<file path="config.mk">
export PLATFORM = ihp-sg13g2
export DESIGN_NAME = instr_encoder
export DESIGN_NICKNAME = d
export VERILOG_FILES = /design/src/rtl/instr_encoder_pkg.sv /design/src/rtl/instr_encoder_word_fifo.sv /design/src/rtl/instr_encoder.sv
export SDC_FILE = /design/constraint.sdc
export NUM_CORES = 1
export LEC_CHECK = 0
export BUFFER_PORTS_ARGS = -buffer_cell sg13g2_buf_2
export CORE_MARGIN = 25
export CORE_UTILIZATION = 35
export DETAILED_ROUTE_END_ITERATION = 10
export GPL_TIMING_DRIVEN = 0
export PLACE_DENSITY = 0.61
export SKIP_CTS_REPAIR_TIMING = 1
export SLEW_MARGIN = 20
export SYNTH_ARGS = -nofsm -noshare
export SYNTH_HDL_FRONTEND = slang
export SYNTH_SLANG_ARGS = --single-unit
</file>
<file path="constraint.sdc">
create_clock -name CLK -period 3.6 [get_ports CLK]
set_clock_uncertainty 0.05 [all_clocks]
set_input_delay 0.72 -clock CLK [delete_from_list [all_inputs] [get_ports CLK]]
set_output_delay 0.72 -clock CLK [all_outputs]
set_load 0.005 [all_outputs]
</file>
<file path="src/rtl/instr_encoder_pkg.sv">
// rtl/instr_encoder_pkg.sv - ISA opcodes, format groups, controller states and word packing.
package instr_encoder_pkg;

  localparam logic [4:0] OP_ADR  = 5'b00001;
  localparam logic [4:0] OP_SBR  = 5'b00101;
  localparam logic [4:0] OP_MLR  = 5'b01001;
  localparam logic [4:0] OP_BBO  = 5'b01100;
  localparam logic [4:0] OP_JMR  = 5'b11100;
  localparam logic [4:0] OP_ADM0 = 5'b00010;
  localparam logic [4:0] OP_ADM1 = 5'b00011;
  localparam logic [4:0] OP_SBM0 = 5'b00110;
  localparam logic [4:0] OP_SBM1 = 5'b00111;
  localparam logic [4:0] OP_ADI  = 5'b00100;
  localparam logic [4:0] OP_SBI  = 5'b01000;
  localparam logic [4:0] OP_XSL  = 5'b01010;
  localparam logic [4:0] OP_XSR  = 5'b01011;
  localparam logic [4:0] OP_LDR  = 5'b01110;
  localparam logic [4:0] OP_STI  = 5'b01111;
  localparam logic [4:0] OP_STK  = 5'b01101;

  typedef enum logic [2:0] {FMT_R, FMT_M, FMT_I, FMT_S, FMT_L, FMT_K, FMT_ILL} fmt_e;

  typedef enum logic [1:0] {ST_IDLE, ST_LOAD, ST_DRAIN, ST_DONE} state_e;

  typedef struct packed {
    logic [4:0]  op;
    logic [1:0]  rn;
    logic [1:0]  rm;
    logic [1:0]  rx;
    logic [1:0]  cmode;
    logic [1:0]  smode;
    logic [3:0]  amt;
    logic        shf;
    logic [10:0] imm;
  } req_t;

  function automatic fmt_e decode_fmt(input logic [4:0] op);
    fmt_e f;
    case (op)
      OP_ADR, OP_SBR, OP_MLR, OP_BBO, OP_JMR:   f = FMT_R;
      OP_ADM0, OP_ADM1, OP_SBM0, OP_SBM1:       f = FMT_M;
      OP_ADI, OP_SBI:                           f = FMT_I;
      OP_XSL, OP_XSR:                           f = FMT_S;
      OP_LDR, OP_STI:                           f = FMT_L;
      OP_STK:                                   f = FMT_K;
      default:                                  f = FMT_ILL;
    endcase
    return f;
  endfunction

  // M-format steals opcode bit 0 for RN[0]; every other group keeps the full opcode on top.
  function automatic logic [15:0] pack_word(input req_t r);
    logic [15:0] w;
    w = {r.op, 11'd0};
    case (decode_fmt(r.op))
      FMT_R:   w[10:0] = {1'b0, r.cmode, r.smode, r.rx, r.rn, r.rm};
      FMT_M:   w = {r.op[4:1], r.rn[0], r.imm};
      FMT_I:   w[10:0] = {r.rn, r.imm[8:0]};
      FMT_S:   w[10:0] = {1'b0, r.cmode, r.amt, 2'b00, r.rm};
      FMT_L:   w[10:0] = {2'b00, r.shf, r.rn, r.rm, r.amt};
      FMT_K:   w[10:0] = r.imm;
      default: w = 16'd0;
    endcase
    return w;
  endfunction

endpackage

</file>
<file path="src/rtl/instr_encoder_word_fifo.sv">
// rtl/instr_encoder_word_fifo.sv - DEPTH-entry word FIFO holding encoded words awaiting memory writes.
module word_fifo #(
  parameter int DEPTH = 4,
  parameter int WIDTH = 16
) (
  input  logic             clk,
  input  logic             rst,
  input  logic             push,
  input  logic [WIDTH-1:0] wdata,
  input  logic             pop,
  output logic [WIDTH-1:0] rdata,
  output logic             full,
  output logic             empty
);

  localparam int PW = $clog2(DEPTH);

  logic [DEPTH-1:0][WIDTH-1:0] mem_q, mem_d;
  logic [PW:0]                 wr_ptr_q, wr_ptr_d;
  logic [PW:0]                 rd_ptr_q, rd_ptr_d;

  // Extra pointer bit distinguishes full from empty when the indices match.
  assign empty = (wr_ptr_q == rd_ptr_q);
  assign full  = (wr_ptr_q[PW] != rd_ptr_q[PW]) && (wr_ptr_q[PW-1:0] == rd_ptr_q[PW-1:0]);
  assign rdata = mem_q[rd_ptr_q[PW-1:0]];

  always_comb begin
    mem_d    = mem_q;
    wr_ptr_d = wr_ptr_q;
    rd_ptr_d = rd_ptr_q;
    if (push && !full) begin
      mem_d[wr_ptr_q[PW-1:0]] = wdata;
      wr_ptr_d = wr_ptr_q + (PW+1)'(1);
    end
    if (pop && !empty) begin
      rd_ptr_d = rd_ptr_q + (PW+1)'(1);
    end
  end

  always_ff @(posedge clk) begin
    if (rst) begin
      wr_ptr_q <= '0;
      rd_ptr_q <= '0;
    end else begin
      wr_ptr_q <= wr_ptr_d;
      rd_ptr_q <= rd_ptr_d;
    end
    mem_q <= mem_d;
  end

endmodule

</file>
<file path="src/rtl/instr_encoder.sv">
// rtl/instr_encoder.sv - packs instruction requests into 16-bit words and streams them to program memory.
module instr_encoder
  import instr_encoder_pkg::*;
#(
  parameter int DEPTH = 4,
  parameter int AW    = 8
) (
  input  logic          CLK,
  input  logic          RESET,
  input  logic          START,
  input  logic [AW-1:0] BASE,
  input  logic          FINISH,
  input  logic          REQ_VALID,
  output logic          REQ_READY,
  input  logic [4:0]    OP,
  input  logic [1:0]    RN,
  input  logic [1:0]    RM,
  input  logic [1:0]    RX,
  input  logic [1:0]    CMODE,
  input  logic [1:0]    SMODE,
  input  logic [3:0]    AMT,
  input  logic          SHF,
  input  logic [10:0]   IMM,
  output logic          MEM_WE,
  output logic [AW-1:0] MEM_ADDR,
  output logic [15:0]   MEM_WDATA,
  input  logic          MEM_READY,
  output logic          BUSY,
  output logic          DONE,
  output logic          ERR,
  output logic [AW:0]   COUNT
);

  localparam logic [AW:0] COUNT_MAX = {1'b1, {AW{1'b0}}};

  state_e        state_q, state_d;
  logic [AW-1:0] addr_q, addr_d;
  logic [AW:0]   count_q, count_d;
  logic          err_q, err_d;

  req_t        req;
  logic        legal;
  logic [15:0] word;
  logic        fifo_full, fifo_empty;
  logic        accept, push, pop;

  assign req   = '{op: OP, rn: RN, rm: RM, rx: RX, cmode: CMODE, smode: SMODE,
                   amt: AMT, shf: SHF, imm: IMM};
  assign legal = (decode_fmt(OP) != FMT_ILL);
  assign word  = pack_word(req);

  // Outputs are gated by RESET so a reset cycle never performs a write or handshake.
  assign REQ_READY = !RESET && (state_q == ST_LOAD) && !fifo_full;
  assign MEM_WE    = !RESET && ((state_q == ST_LOAD) || (state_q == ST_DRAIN)) && !fifo_empty;
  assign accept    = REQ_VALID && REQ_READY;
  assign push      = accept && legal;
  assign pop       = MEM_WE && MEM_READY;

  assign MEM_ADDR = addr_q;
  assign BUSY     = (state_q == ST_LOAD) || (state_q == ST_DRAIN);
  assign DONE     = (state_q == ST_DONE);
  assign ERR      = err_q;
  assign COUNT    = count_q;

  word_fifo #(.DEPTH(DEPTH), .WIDTH(16)) u_fifo (
    .clk   (CLK),
    .rst   (RESET),
    .push  (push),
    .wdata (word),
    .pop   (pop),
    .rdata (MEM_WDATA),
    .full  (fifo_full),
    .empty (fifo_empty)
  );

  always_comb begin
    state_d = state_q;
    addr_d  = addr_q;
    count_d = count_q;
    err_d   = err_q;

    case (state_q)
      ST_IDLE, ST_DONE: begin
        if (START) begin
          state_d = ST_LOAD;
          addr_d  = BASE;
          count_d = '0;
          err_d   = 1'b0;
        end
      end
      ST_LOAD: begin
        if (FINISH) state_d = ST_DRAIN;
      end
      ST_DRAIN: begin
        if (fifo_empty) state_d = ST_DONE;
      end
      default: state_d = ST_IDLE;
    endcase

    if (accept && !legal) err_d = 1'b1;

    if (pop) begin
      addr_d = addr_q + AW'(1);
      if (count_q != COUNT_MAX) count_d = count_q + (AW+1)'(1);
    end
  end

  always_ff @(posedge CLK) begin
    if (RESET) begin
      state_q <= ST_IDLE;
      addr_q  <= '0;
      count_q <= '0;
      err_q   <= 1'b0;
    end else begin
      state_q <= state_d;
      addr_q  <= addr_d;
      count_q <= count_d;
      err_q   <= err_d;
    end
  end

endmodule

</file>
==> key figures, run 1 <==
GRT
  • Vias in the first global route: 4346
  • Initial antenna violation count: 0
  • Largest net degree at the start of global routing: 17
  • First-pass GRT wire length: 31080 um
  • Grt ovf: 0
  • All-Layer GR Usage: 6.460%

Timing
  • Final min period: 2.778 ns
  • RSZ-0062 raised after global routing: false
  • Final hold vios: 0
  • Number of setup violations in the final report: 0
  • Max-fanout violation count: 1
  • Final Max Slew Viols: 0
  • Setup TNS: 0 ns
  • Final period util: 77.16%
  • Slew HR: 81.38%
  • Fmax: 360.0 MHz
  • Slew @ Worst Pin: 0.4668 ns
  • Worst hold slack: 0.2328 ns

Worst setup path
  • Worst Path Required: 2.83 ns
  • Max stage delay on crit path: 0.40 ns
  • R2R depth: 11
  • Reg2reg end: u_fifo.mem_q[56]
  • CP arrival: 2.01 ns
  • Slowest-stage cell, CP: buf_1
  • R2R Setup Slk: 1.84 ns
  • CP dominant cell by count: buf_2
  • Startpoint types: flop
  • CP top delay family: buffers and inverters
  • Worst r2r src: u_fifo.rd_ptr_q[1]
  • Critical path endpoint category: output pin
  • Critical path buffers and inverters: 5
  • Worst path depth: 6
  • Crit path max fanout: 8
  • Kind of critical path: flop to output pin
  • Critical Path, Cell by Cell: buf_2 > buf_1 > buf_2 > buf_1 > mux4_1 > buf_2

Worst hold path
  • Hold Crit Start: u_fifo.mem_q[21]
  • Hold EP: u_fifo.mem_q[21]
  • Hold Path Stages: 2
  • Worst Hold Class: flop to flop

Synth
  • Cell with the most instances after synthesis: dfrbpq_1
  • Distinct cells, synth: 37
  • Mapped Area: 8816 um^2
  • Yosys top cell by area: dfrbpq_1
  • Ys Warns: 1
  • Synth area leaders: dfrbpq_1, o21ai_1, mux4_1
  • Top cell type's share of synthesized area: 50.01%
  • Most instantiated cells after synthesis: dfrbpq_1, nand2_1, o21ai_1
  • Main synth FF type: dfrbpq_1
  • Synth Register Bits: 90
  • Mapped Cells: 491
  • Synth Area per Inst: 17.96 um^2
  • Seq/Total Area, Yosys: 50.01%

Drt
  • Drt first pass iters: 4
  • DR top layer: Metal4
  • WL Metal2: 10910 um
  • DRC Markers: 0
  • DR vias/cell: 6.028
  • Avg WL per Cell: 29.14 um
  • DR vias: 4274
  • Final ANT Viol Nets: 0
  • First-iteration detailed-routing DRC count: 307
  • Routed wl Metal4: 456 um
  • Metal3 WL: 9299 um
  • Routed WL: 20660 um

Power and ir drop
  • Worst vdd ir: 2933 uV
  • Static leakage power: 0.8970 uW
  • Total power: 2635 uW
  • PD cells: 236.3 nW/um^2

Job
  • Max cap viols: 0

Die
  • Initial Util: 36.02%
  • Core area: 24470 um^2
  • Io pins: 83
  • Tap cells: 0
  • Number of cell rows: 41
  • Full die area: 43560 um^2
  • Die Ht: 208.7 um
  • Die W: 208.7 um

Place
  • IO Port Bufs: 77
  • Detail Placement HPWL: 16540 um
  • Dpl cells: 686
  • Placer's final routability congestion estimate: 0.5391

Clock tree
  • Clk sinks: 90
  • Clock transition at path regs: 0.03 ns
  • Cts bufs inserted: 17
  • CTS root buffer: buf_8
  • H-tree depth: 4
  • Clock Latency Late Sink: 0.30 ns
  • Bufs on Longest Clock Path: 2
  • CTS tree: done

Run status
  • Status: finished with violations
  • Failing checks: fanout limit

Layout
  • Area growth syn-to-layout: 26.51%
  • Finished Layout Cells: 709
  • Diodes inserted: 0
  • Total Nets Final: 750
  • Multi-input logic area: 3778 um^2
  • Layout fillers: 1449
  • Flip-flop and latch area: 4409 um^2
  • Finished Core Util: 45.57%
  • Share of cells above drive strength 1: 19.89%
==> final cells by class <==
type	count	area share [%]
Sequential cell	90	39.53
Clock inverter	6	0.2928
Timing Repair Buffer	106	8.150
Clock buffer	17	6.719
Buffer	43	4.880
Multi-Input combinational cell	344	33.87
Tie cell	90	5.857
Inverter	13	0.6995
==> cells in the final DEF (no fill, tap or decap), drive strengths merged, types with 11 or more instances in the layout <==
cell | netlist | routed
tiehi | 1 | 90
dfrbpq | 90 | 90
nand3 | 16 | 16
nor2 | 23 | 23
inv | 13 | 19
a221oi | 12 | 12
nand2b | 11 | 11
buf | 43 | 166
o21ai | 73 | 73
nand4 | 11 | 11
nand2 | 82 | 82
mux4 | 16 | 16
a21oi | 23 | 23
==> through the flow <==
stage	setup WS, ns	cell area (um^2)
2_1_floorplan	1.705	9462
3_3_place_gp	1.480	10160
3_5_place_dp	1.132	10370
4_1_cts	0.8174	11150
5_1_grt	0.7230	11150
6_report	0.8222	11150
==> cells by family (layout without fill, tap and decap cells) <==
group | after synthesis | in the layout | synth area share [%]
AOI/OAI and AO/OA | 119 | 119 | 13.46
xor gates and xnor gates | 9 | 9 | 1.482
buffers and inverters | 56 | 185 | 7.059
DFF | 90 | 90 | 50.01
muxes | 26 | 26 | 8.973
other | 1 | 90 | 0.08232
and+or+nand+nor | 190 | 190 | 18.93
==> registers in the layout (all words and copies together), names as in the netlist <==
| name | count |
|---|---|
| COUNT | 9 |
| u_fifo.mem_q | 64 |
| state_q | 2 |
| ERR | 1 |
| u_fifo.rd_ptr_q | 3 |
| MEM_ADDR | 8 |
| u_fifo.wr_ptr_q | 3 |
==> report_power, final <==
group | total, uW | internal [uW] | switching, uW
logic | 217 | 103 | 113
clock network | 985 | 669 | 315
registers | 1430 | 1420 | 17.4
==> routing by layer <==
| metal | up-vias | GRT usage, % |
|---|---|---|
| Metal1 | 2182 | - |
| Metal2 | 1997 | 16.26 |
| Metal3 | 95 | 10.19 |
| Metal4 | 0 | 0.04099 |
| Metal5 | - | 0 |
==> tightest hold or removal path: cells and delay by family, from the launching register on <==
kind               cells  cell delay, ns
DFF                    1            0.17
AOI/OAI and AO/OA      1            0.04
and+or+nand+nor        1            0.04
==> how the worst max path moves through the flow <==
stage | start | to | slack, ns
3_3_place_gp | RESET | MEM_WE | 1.48
4_1_cts | u_fifo.rd_ptr_q[0] | MEM_WDATA[9] | 0.82
6_report | u_fifo.rd_ptr_q[0] | MEM_WDATA[0] | 0.82
3_5_place_dp | u_fifo.rd_ptr_q[0] | MEM_WDATA[9] | 1.13
2_1_floorplan | RESET | REQ_READY | 1.71
5_1_grt | u_fifo.rd_ptr_q[0] | MEM_WDATA[0] | 0.72
No activity file was read; power rests on OpenSTA's default activity.
==> inputs of run 2 (changes only) <==
Settings changed: ABC_AREA set to 1.
Clock period 3.6 ns to 2.9 ns, I/O delays scaled along.
==> run 2 against run 1 <==
Compared with the run above: the flow still finishes with violations (fanout limit); non-clock buffer count down 17; critical path depth rose by 2; register-to-register slack worse by 0.76 ns; setup slack got worse by 0.37 ns; critical path type unchanged; design area rose by 2.4%.
==> key figures, run 2 <==
Timing
  • Final hold vios: 0 (unchanged)
  • Final Max Slew Viols: 0 (unchanged)
  • Final min period: 2.451 ns
  • Slew @ Worst Pin: 0.3394 ns (-0.1274 ns)
  • RSZ-0062 raised after global routing: false
  • Max-fanout violation count: 1 (unchanged)
  • Final period util: 84.50%
  • Worst hold slack: 0.2386 ns (+0.005821 ns)
  • Number of setup violations in the final report: 0 (unchanged)
  • Setup TNS: 0 ns (unchanged)
  • Fmax: 408.1 MHz
  • Slew HR: 86.46% (+5.1 points)

Worst hold path
  • Hold EP: u_fifo.mem_q[63]
  • Hold Crit Start: u_fifo.mem_q[63]
  • Hold Path Stages: 2 (unchanged)
  • Worst Hold Class: flop to flop

Die
  • Io pins: 83 (unchanged)
  • Die W: 211.1 um (+1.1%)
  • Tap cells: 0 (unchanged)
  • Die Ht: 211.1 um (+1.1%)
  • Initial Util: 35.68% (-0.34 points)
  • Number of cell rows: 42 (+2.4%)
  • Full die area: 44550 um^2 (+2.3%)
  • Core area: 25450 um^2 (+4.0%)

Clock tree
  • Bufs on Longest Clock Path: 2 (unchanged)
  • Cts bufs inserted: 17 (unchanged)
  • CTS root buffer: buf_8
  • CTS tree: done
  • Clock Latency Late Sink: 0.30 ns (about the same)
  • Clk sinks: 90 (unchanged)
  • Clock transition at path regs: 0.03 ns (about the same)
  • H-tree depth: 4 (unchanged)

Run status
  • Failing checks: fanout limit
  • Status: finished with violations

Synth
  • Distinct cells, synth: 29 (-22%)
  • Synth Register Bits: 90 (unchanged)
  • Synth area leaders: dfrbpq_1, nand2_1, o21ai_1
  • Mapped Area: 9081 um^2 (+3.0%)
  • Cell with the most instances after synthesis: nand2_1
  • Most instantiated cells after synthesis: nand2_1, dfrbpq_1, nor2_1
  • Synth Area per Inst: 13.53 um^2 (-25%)
  • Top cell type's share of synthesized area: 48.56% (-1.5 points)
  • Yosys top cell by area: dfrbpq_1
  • Ys Warns: 1 (unchanged)
  • Main synth FF type: dfrbpq_1
  • Mapped Cells: 671 (+37%)
  • Seq/Total Area, Yosys: 48.56% (-1.5 points)

Place
  • IO Port Bufs: 82 (+6.5%)
  • Detail Placement HPWL: 16470 um (-0.42%)
  • Placer's final routability congestion estimate: 0.5616 (+4.2%)

GRT
  • Initial antenna violation count: 0 (unchanged)
  • Vias in the first global route: 4846 (+12%)
  • Grt ovf: 0 (unchanged)
  • First-pass GRT wire length: 32520 um (+4.6%)
  • Largest net degree at the start of global routing: 17 (unchanged)
  • All-Layer GR Usage: 6.452% (-0.0084 points)

Worst setup path
  • Crit path max fanout: 8 (unchanged)
  • Worst Path Required: 2.27 ns (-0.56 ns)
  • R2R Setup Slk: 1.08 ns (-0.76 ns)
  • Reg2reg end: u_fifo.mem_q[25]
  • Kind of critical path: flop to output pin
  • Critical path endpoint category: output pin
  • CP arrival: 1.82 ns (-0.19 ns)
  • R2R depth: 12 (+1)
  • Worst r2r src: state_q[0]
  • Startpoint types: flop

Layout
  • Max FFs per register: 64 (unchanged)
  • Area growth syn-to-layout: 25.75%
  • Total Nets Final: 929 (+24%)
  • Most common cell after layout, fill and taps aside: nand2_1
  • Diodes inserted: 0 (unchanged)
  • Most frequent cells in the layout: nand2_1, dfrbpq_1, tiehi
  • Most flop-heavy register: u_fifo.mem_q
  • Share of cells above drive strength 1: 14.41% (-5.5 points)

Drt
  • DR vias/cell: 5.260 (-13%)
  • Final ANT Viol Nets: 0 (unchanged)
  • Routed WL: 20920 um (+1.2%)
  • DRC Markers: 0 (unchanged)
  • Drt first pass iters: 4 (unchanged)
  • Avg WL per Cell: 23.56 um (-19%)
  • DR vias: 4671 (+9.3%)
  • First-iteration detailed-routing DRC count: 244 (-21%)

Power and ir drop
  • Static leakage power: 0.9234 uW (+2.9%)
  • PD cells: 311.8 nW/um^2 (+32%)
  • Worst vdd ir: 10360 uV (+250%)

Job
  • Max cap viols: 0 (unchanged)
[run 2: per-stage QoR]
stage	std cells	setup slack (ns)	utilization (%)	cell area (um^2)	power (uW)
floorplan	760	1.223	-	9727	2156
global placement	842	0.8134	41.14	10470	2349
detailed placement	865	0.5746	41.80	10640	2361
CTS	888	0.3984	44.87	11420	3591
global route	888	0.2711	44.87	11420	3699
finish	888	0.4495	44.87	11420	3561
[run 2: how the worst max path moves through the flow]
stage,end,startpoint,slack (ns),depth (start not counted)
2_1_floorplan,u_fifo.mem_q[34],OP[1],1.22,12
3_3_place_gp,u_fifo.mem_q[30],OP[1],0.81,13
3_5_place_dp,u_fifo.mem_q[25],OP[1],0.57,14
4_1_cts,MEM_WDATA[0],u_fifo.rd_ptr_q[0],0.40,8
5_1_grt,MEM_WDATA[0],u_fifo.rd_ptr_q[0],0.27,8
6_report,MEM_WDATA[0],u_fifo.rd_ptr_q[0],0.45,8
[run 2: logic make-up after synthesis]
family,after synthesis,share of synthesized area [%]
XOR/XNOR,8,1.279
AND/OR/NAND/NOR,381,32.21
buffers and inverters,85,6.854
other,1,0.07993
flip-flops,90,48.56
AO/OA/AOI/OAI,106,11.02
[run 2: metal layers]
| layer | vias up | GRT usage (%) | wire length (um) |
|---|---|---|---|
| Metal5 | - | 0 | 0 |
| Metal4 | 0 | 0.1273 | 736 |
| Metal3 | 85 | 11.03 | 9988 |
| Metal2 | 2044 | 15.06 | 10200 |
| Metal1 | 2542 | - | - |
[run 2: report_power, final]
part           internal [uW]  switching, uW  total [uW]
registers               1860           49.1        1910
clock network            831            393        1220
logic                    184            240         424
[run 2: worst max-delay path: stages (launching register included)]
cell and delay, ns:
dfrbpq_1 0.20, buf_1 0.10, buf_1 0.16, nor2_1 0.29, buf_1 0.20, buf_1 0.23
a22oi_1 0.14, o21ai_1 0.08, buf_2 0.11
[run 2: cell type report]
class | count | area, um^2
buffer | 27 | 293.9
multi-input combinational | 495 | 4042
inverter | 58 | 328.4
clock inverter | 6 | 32.66
tie | 90 | 653.2
timing repair buffer | 105 | 910.8
fill | 1614 | 14030
sequential | 90 | 4409
clock buffer | 17 | 749.3
==> inputs of run 3 (changes only) <==
Clock period 2.9 ns to 2.4 ns, I/O delays scaled along.
==> run 3 against run 2 <==
Compared with the run above: the run still ends with fanout limit unresolved; critical path depth unchanged; clock-buffer cell count unchanged; sequential power increased by 21%; first-iteration DRC count increased by 4.9%; core utilization barely moved; design area hardly changed; total power increased by 21%; die area stayed put; via count fell by 0.75%.
==> key figures, run 3 (synthesis gave the netlist of run 2 again) <==
Place
  • Detail Placement HPWL: 16470 um (unchanged)
  • Worst Setup Slack post-DPL: 0.1746 ns (-0.4000 ns)
  • IO Port Bufs: 82 (unchanged)
  • Placer's final routability congestion estimate: 0.5616 (unchanged)

Worst setup path
  • Worst Path Required: 1.87 ns (-0.40 ns)
  • R2R Setup Slk: 0.58 ns (-0.50 ns)
  • Startpoint types: flop
  • CP top delay family: buffers and inverters
  • Critical Path, Cell by Cell: buf_1 > buf_1 > nor2_2 > buf_1 > buf_1 > a22oi_1 > o21ai_1 > buf_2
  • Slowest-stage cell, CP: buf_1
  • Max stage delay on crit path: 0.24 ns (-0.05 ns)
  • Critical path buffers and inverters: 5 (unchanged)
  • Crit path max fanout: 8 (unchanged)
  • CP dominant cell by count: buf_1
  • Kind of critical path: flop to output pin
  • CP arrival: 1.70 ns (-0.12 ns)
  • Critical path endpoint category: output pin

GRT
  • First-pass GRT wire length: 32520 um (unchanged)
  • Grt ovf: 0 (unchanged)
  • Global Route Metal3 Usage: 11.03% (unchanged)
  • All-Layer GR Usage: 6.452% (unchanged)
  • Largest net degree at the start of global routing: 17 (unchanged)
  • GR Util Metal4: 0.1273% (unchanged)
  • Grt peak-use layer: Metal2
  • Grt Metal2 use: 15.06% (unchanged)
  • Vias in the first global route: 4846 (unchanged)
  • Initial antenna violation count: 0 (unchanged)

Power and ir drop
  • Int Pwr: 3478 uW (+21%)
  • Worst vdd ir: 12520 uV (+21%)
  • Sw frac: 19.09% (-0.048 points)
  • Reg power frac: 53.7% (about the same)
  • Switching power total: 820.9 uW (+20%)
  • Comb pwr share: 11.9% (about the same)
  • Static leakage power: 0.9232 uW (about the same)
  • Clock group share of total power: 34.4% (about the same)
  • PD cells: 376.4 nW/um^2 (+21%)

Timing
  • Setup TNS: 0 ns (unchanged)
  • Max-fanout violation count: 1 (unchanged)
  • Slew HR: 86.46% (about the same)
  • Number of setup violations in the final report: 0 (unchanged)
  • Final min period: 2.227 ns
  • Worst setup margin: 0.1733 ns (-0.2762 ns)
  • RSZ-0062 raised after global routing: false
  • Final hold vios: 0 (unchanged)
  • Final period util: 92.78%
  • Slew @ Worst Pin: 0.3394 ns (+0.000001431 ns)
  • Fmax: 449.1 MHz
  • Final Max Slew Viols: 0 (unchanged)

Drt
  • DRC Markers: 0 (unchanged)
  • DR vias/cell: 5.221 (-0.75%)
  • Final ANT Viol Nets: 0 (unchanged)
  • Metal3 WL: 10060 um (+0.70%)
  • Routed WL: 20950 um (+0.14%)
  • Drt first pass iters: 4 (unchanged)
  • Routed wl Metal4: 755 um (+2.6%)
  • Avg WL per Cell: 23.59 um (+0.14%)
  • DR vias: 4636 (-0.75%)
  • First-iteration detailed-routing DRC count: 256 (+4.9%)
  • WL Metal2: 10140 um (-0.60%)

Clock tree
  • H-tree depth: 4 (unchanged)
  • Clock Latency Late Sink: 0.30 ns (about the same)
  • CTS root buffer: buf_8
  • Bufs on Longest Clock Path: 2 (unchanged)
  • Clock transition at path regs: 0.03 ns (about the same)
  • CTS tree: done
  • Clk sinks: 90 (unchanged)
  • Cts bufs inserted: 17 (unchanged)

Die
  • Core area: 25450 um^2 (unchanged)
  • Die W: 211.1 um (unchanged)
  • Io pins: 83 (unchanged)
  • Initial Util: 35.68% (unchanged)
  • Number of cell rows: 42 (unchanged)
  • Tap cells: 0 (unchanged)
  • Full die area: 44550 um^2 (unchanged)
  • Die Ht: 211.1 um (unchanged)

Worst hold path
  • Worst Hold Class: flop to flop

Layout
  • Diodes inserted: 0 (unchanged)
  • Area growth syn-to-layout: 25.81% (about the same)
  • Share of cells above drive strength 1: 14.64% (+0.23 points)
  • Most flop-heavy register: u_fifo.mem_q
  • Total Nets Final: 929 (unchanged)
  • Most common cell after layout, fill and taps aside: nand2_1
  • Max FFs per register: 64 (unchanged)
  • Most frequent cells in the layout: nand2_1, dfrbpq_1, tiehi

Run status
  • Failing checks: fanout limit
  • Status: finished with violations

Job
  • Max cap viols: 0 (unchanged)
run 3: cell type report:
cell class / count / area, um^2
Fill cell: 1614 / 14030
Sequential cell: 90 / 4409
Multi-Input combinational cell: 495 / 4046
Timing Repair Buffer: 105 / 912.6
Clock buffer: 17 / 749.3
Tie cell: 90 / 653.2
Inverter: 58 / 328.4
Buffer: 27 / 293.9
Clock inverter: 6 / 32.66
run 3: through the flow:
stage	total power, uW	util [%]	cell area (um^2)	hold slack [ns]	std cells
final	4300	44.89	11430	0.2387	888
after CTS	4339	44.87	11420	0.2433	888
after global routing	4469	44.89	11430	0.2543	888
after floorplan	2605	-	9727	0.2164	760
after global placement	2839	41.14	10470	0.2279	842
after detailed placement	2853	41.80	10640	0.2348	865
run 3: worst reg2reg max path, stage delays in order, from the launching register on:
cell	delay, ns
dfrbpq_1	0.22
inv_4	0.04
nor2_2	0.07
inv_1	0.05
nor2_1	0.08
nand3_1	0.19
nor2_2	0.21
nand2_2	0.09
nor2_2	0.20
buf_8	0.14
buf_1	0.22
nand2_1	0.11
nand2_1	0.04
run 3: per-layer routing:
metal / up-vias / share of wire, %
Metal1: 2537 / -
Metal2: 2023 / 48
Metal3: 76 / 48
Metal4: 0 / 3.6
Metal5: - / 0
run 3: path summary, 6_finish.rpt:
check | startpoint | endpoint | depth (start not counted)
worst min-delay path | u_fifo.mem_q[63] | u_fifo.mem_q[63] | 2
worst min register to register | u_fifo.mem_q[63] | u_fifo.mem_q[63] | 2
worst max-delay path | u_fifo.rd_ptr_q[0] | MEM_WDATA[0] | 8
worst max register to register | state_q[0] | u_fifo.mem_q[25] | 12
run 3: power by group through the flow:
stage	logic [uW]	clock network, uW	registers, uW
finish	510	1480	2310
global route	589	1560	2320
CTS	526	1500	2310
detailed placement	523	0	2330
global placement	512	0	2330
floorplan	291	0	2310
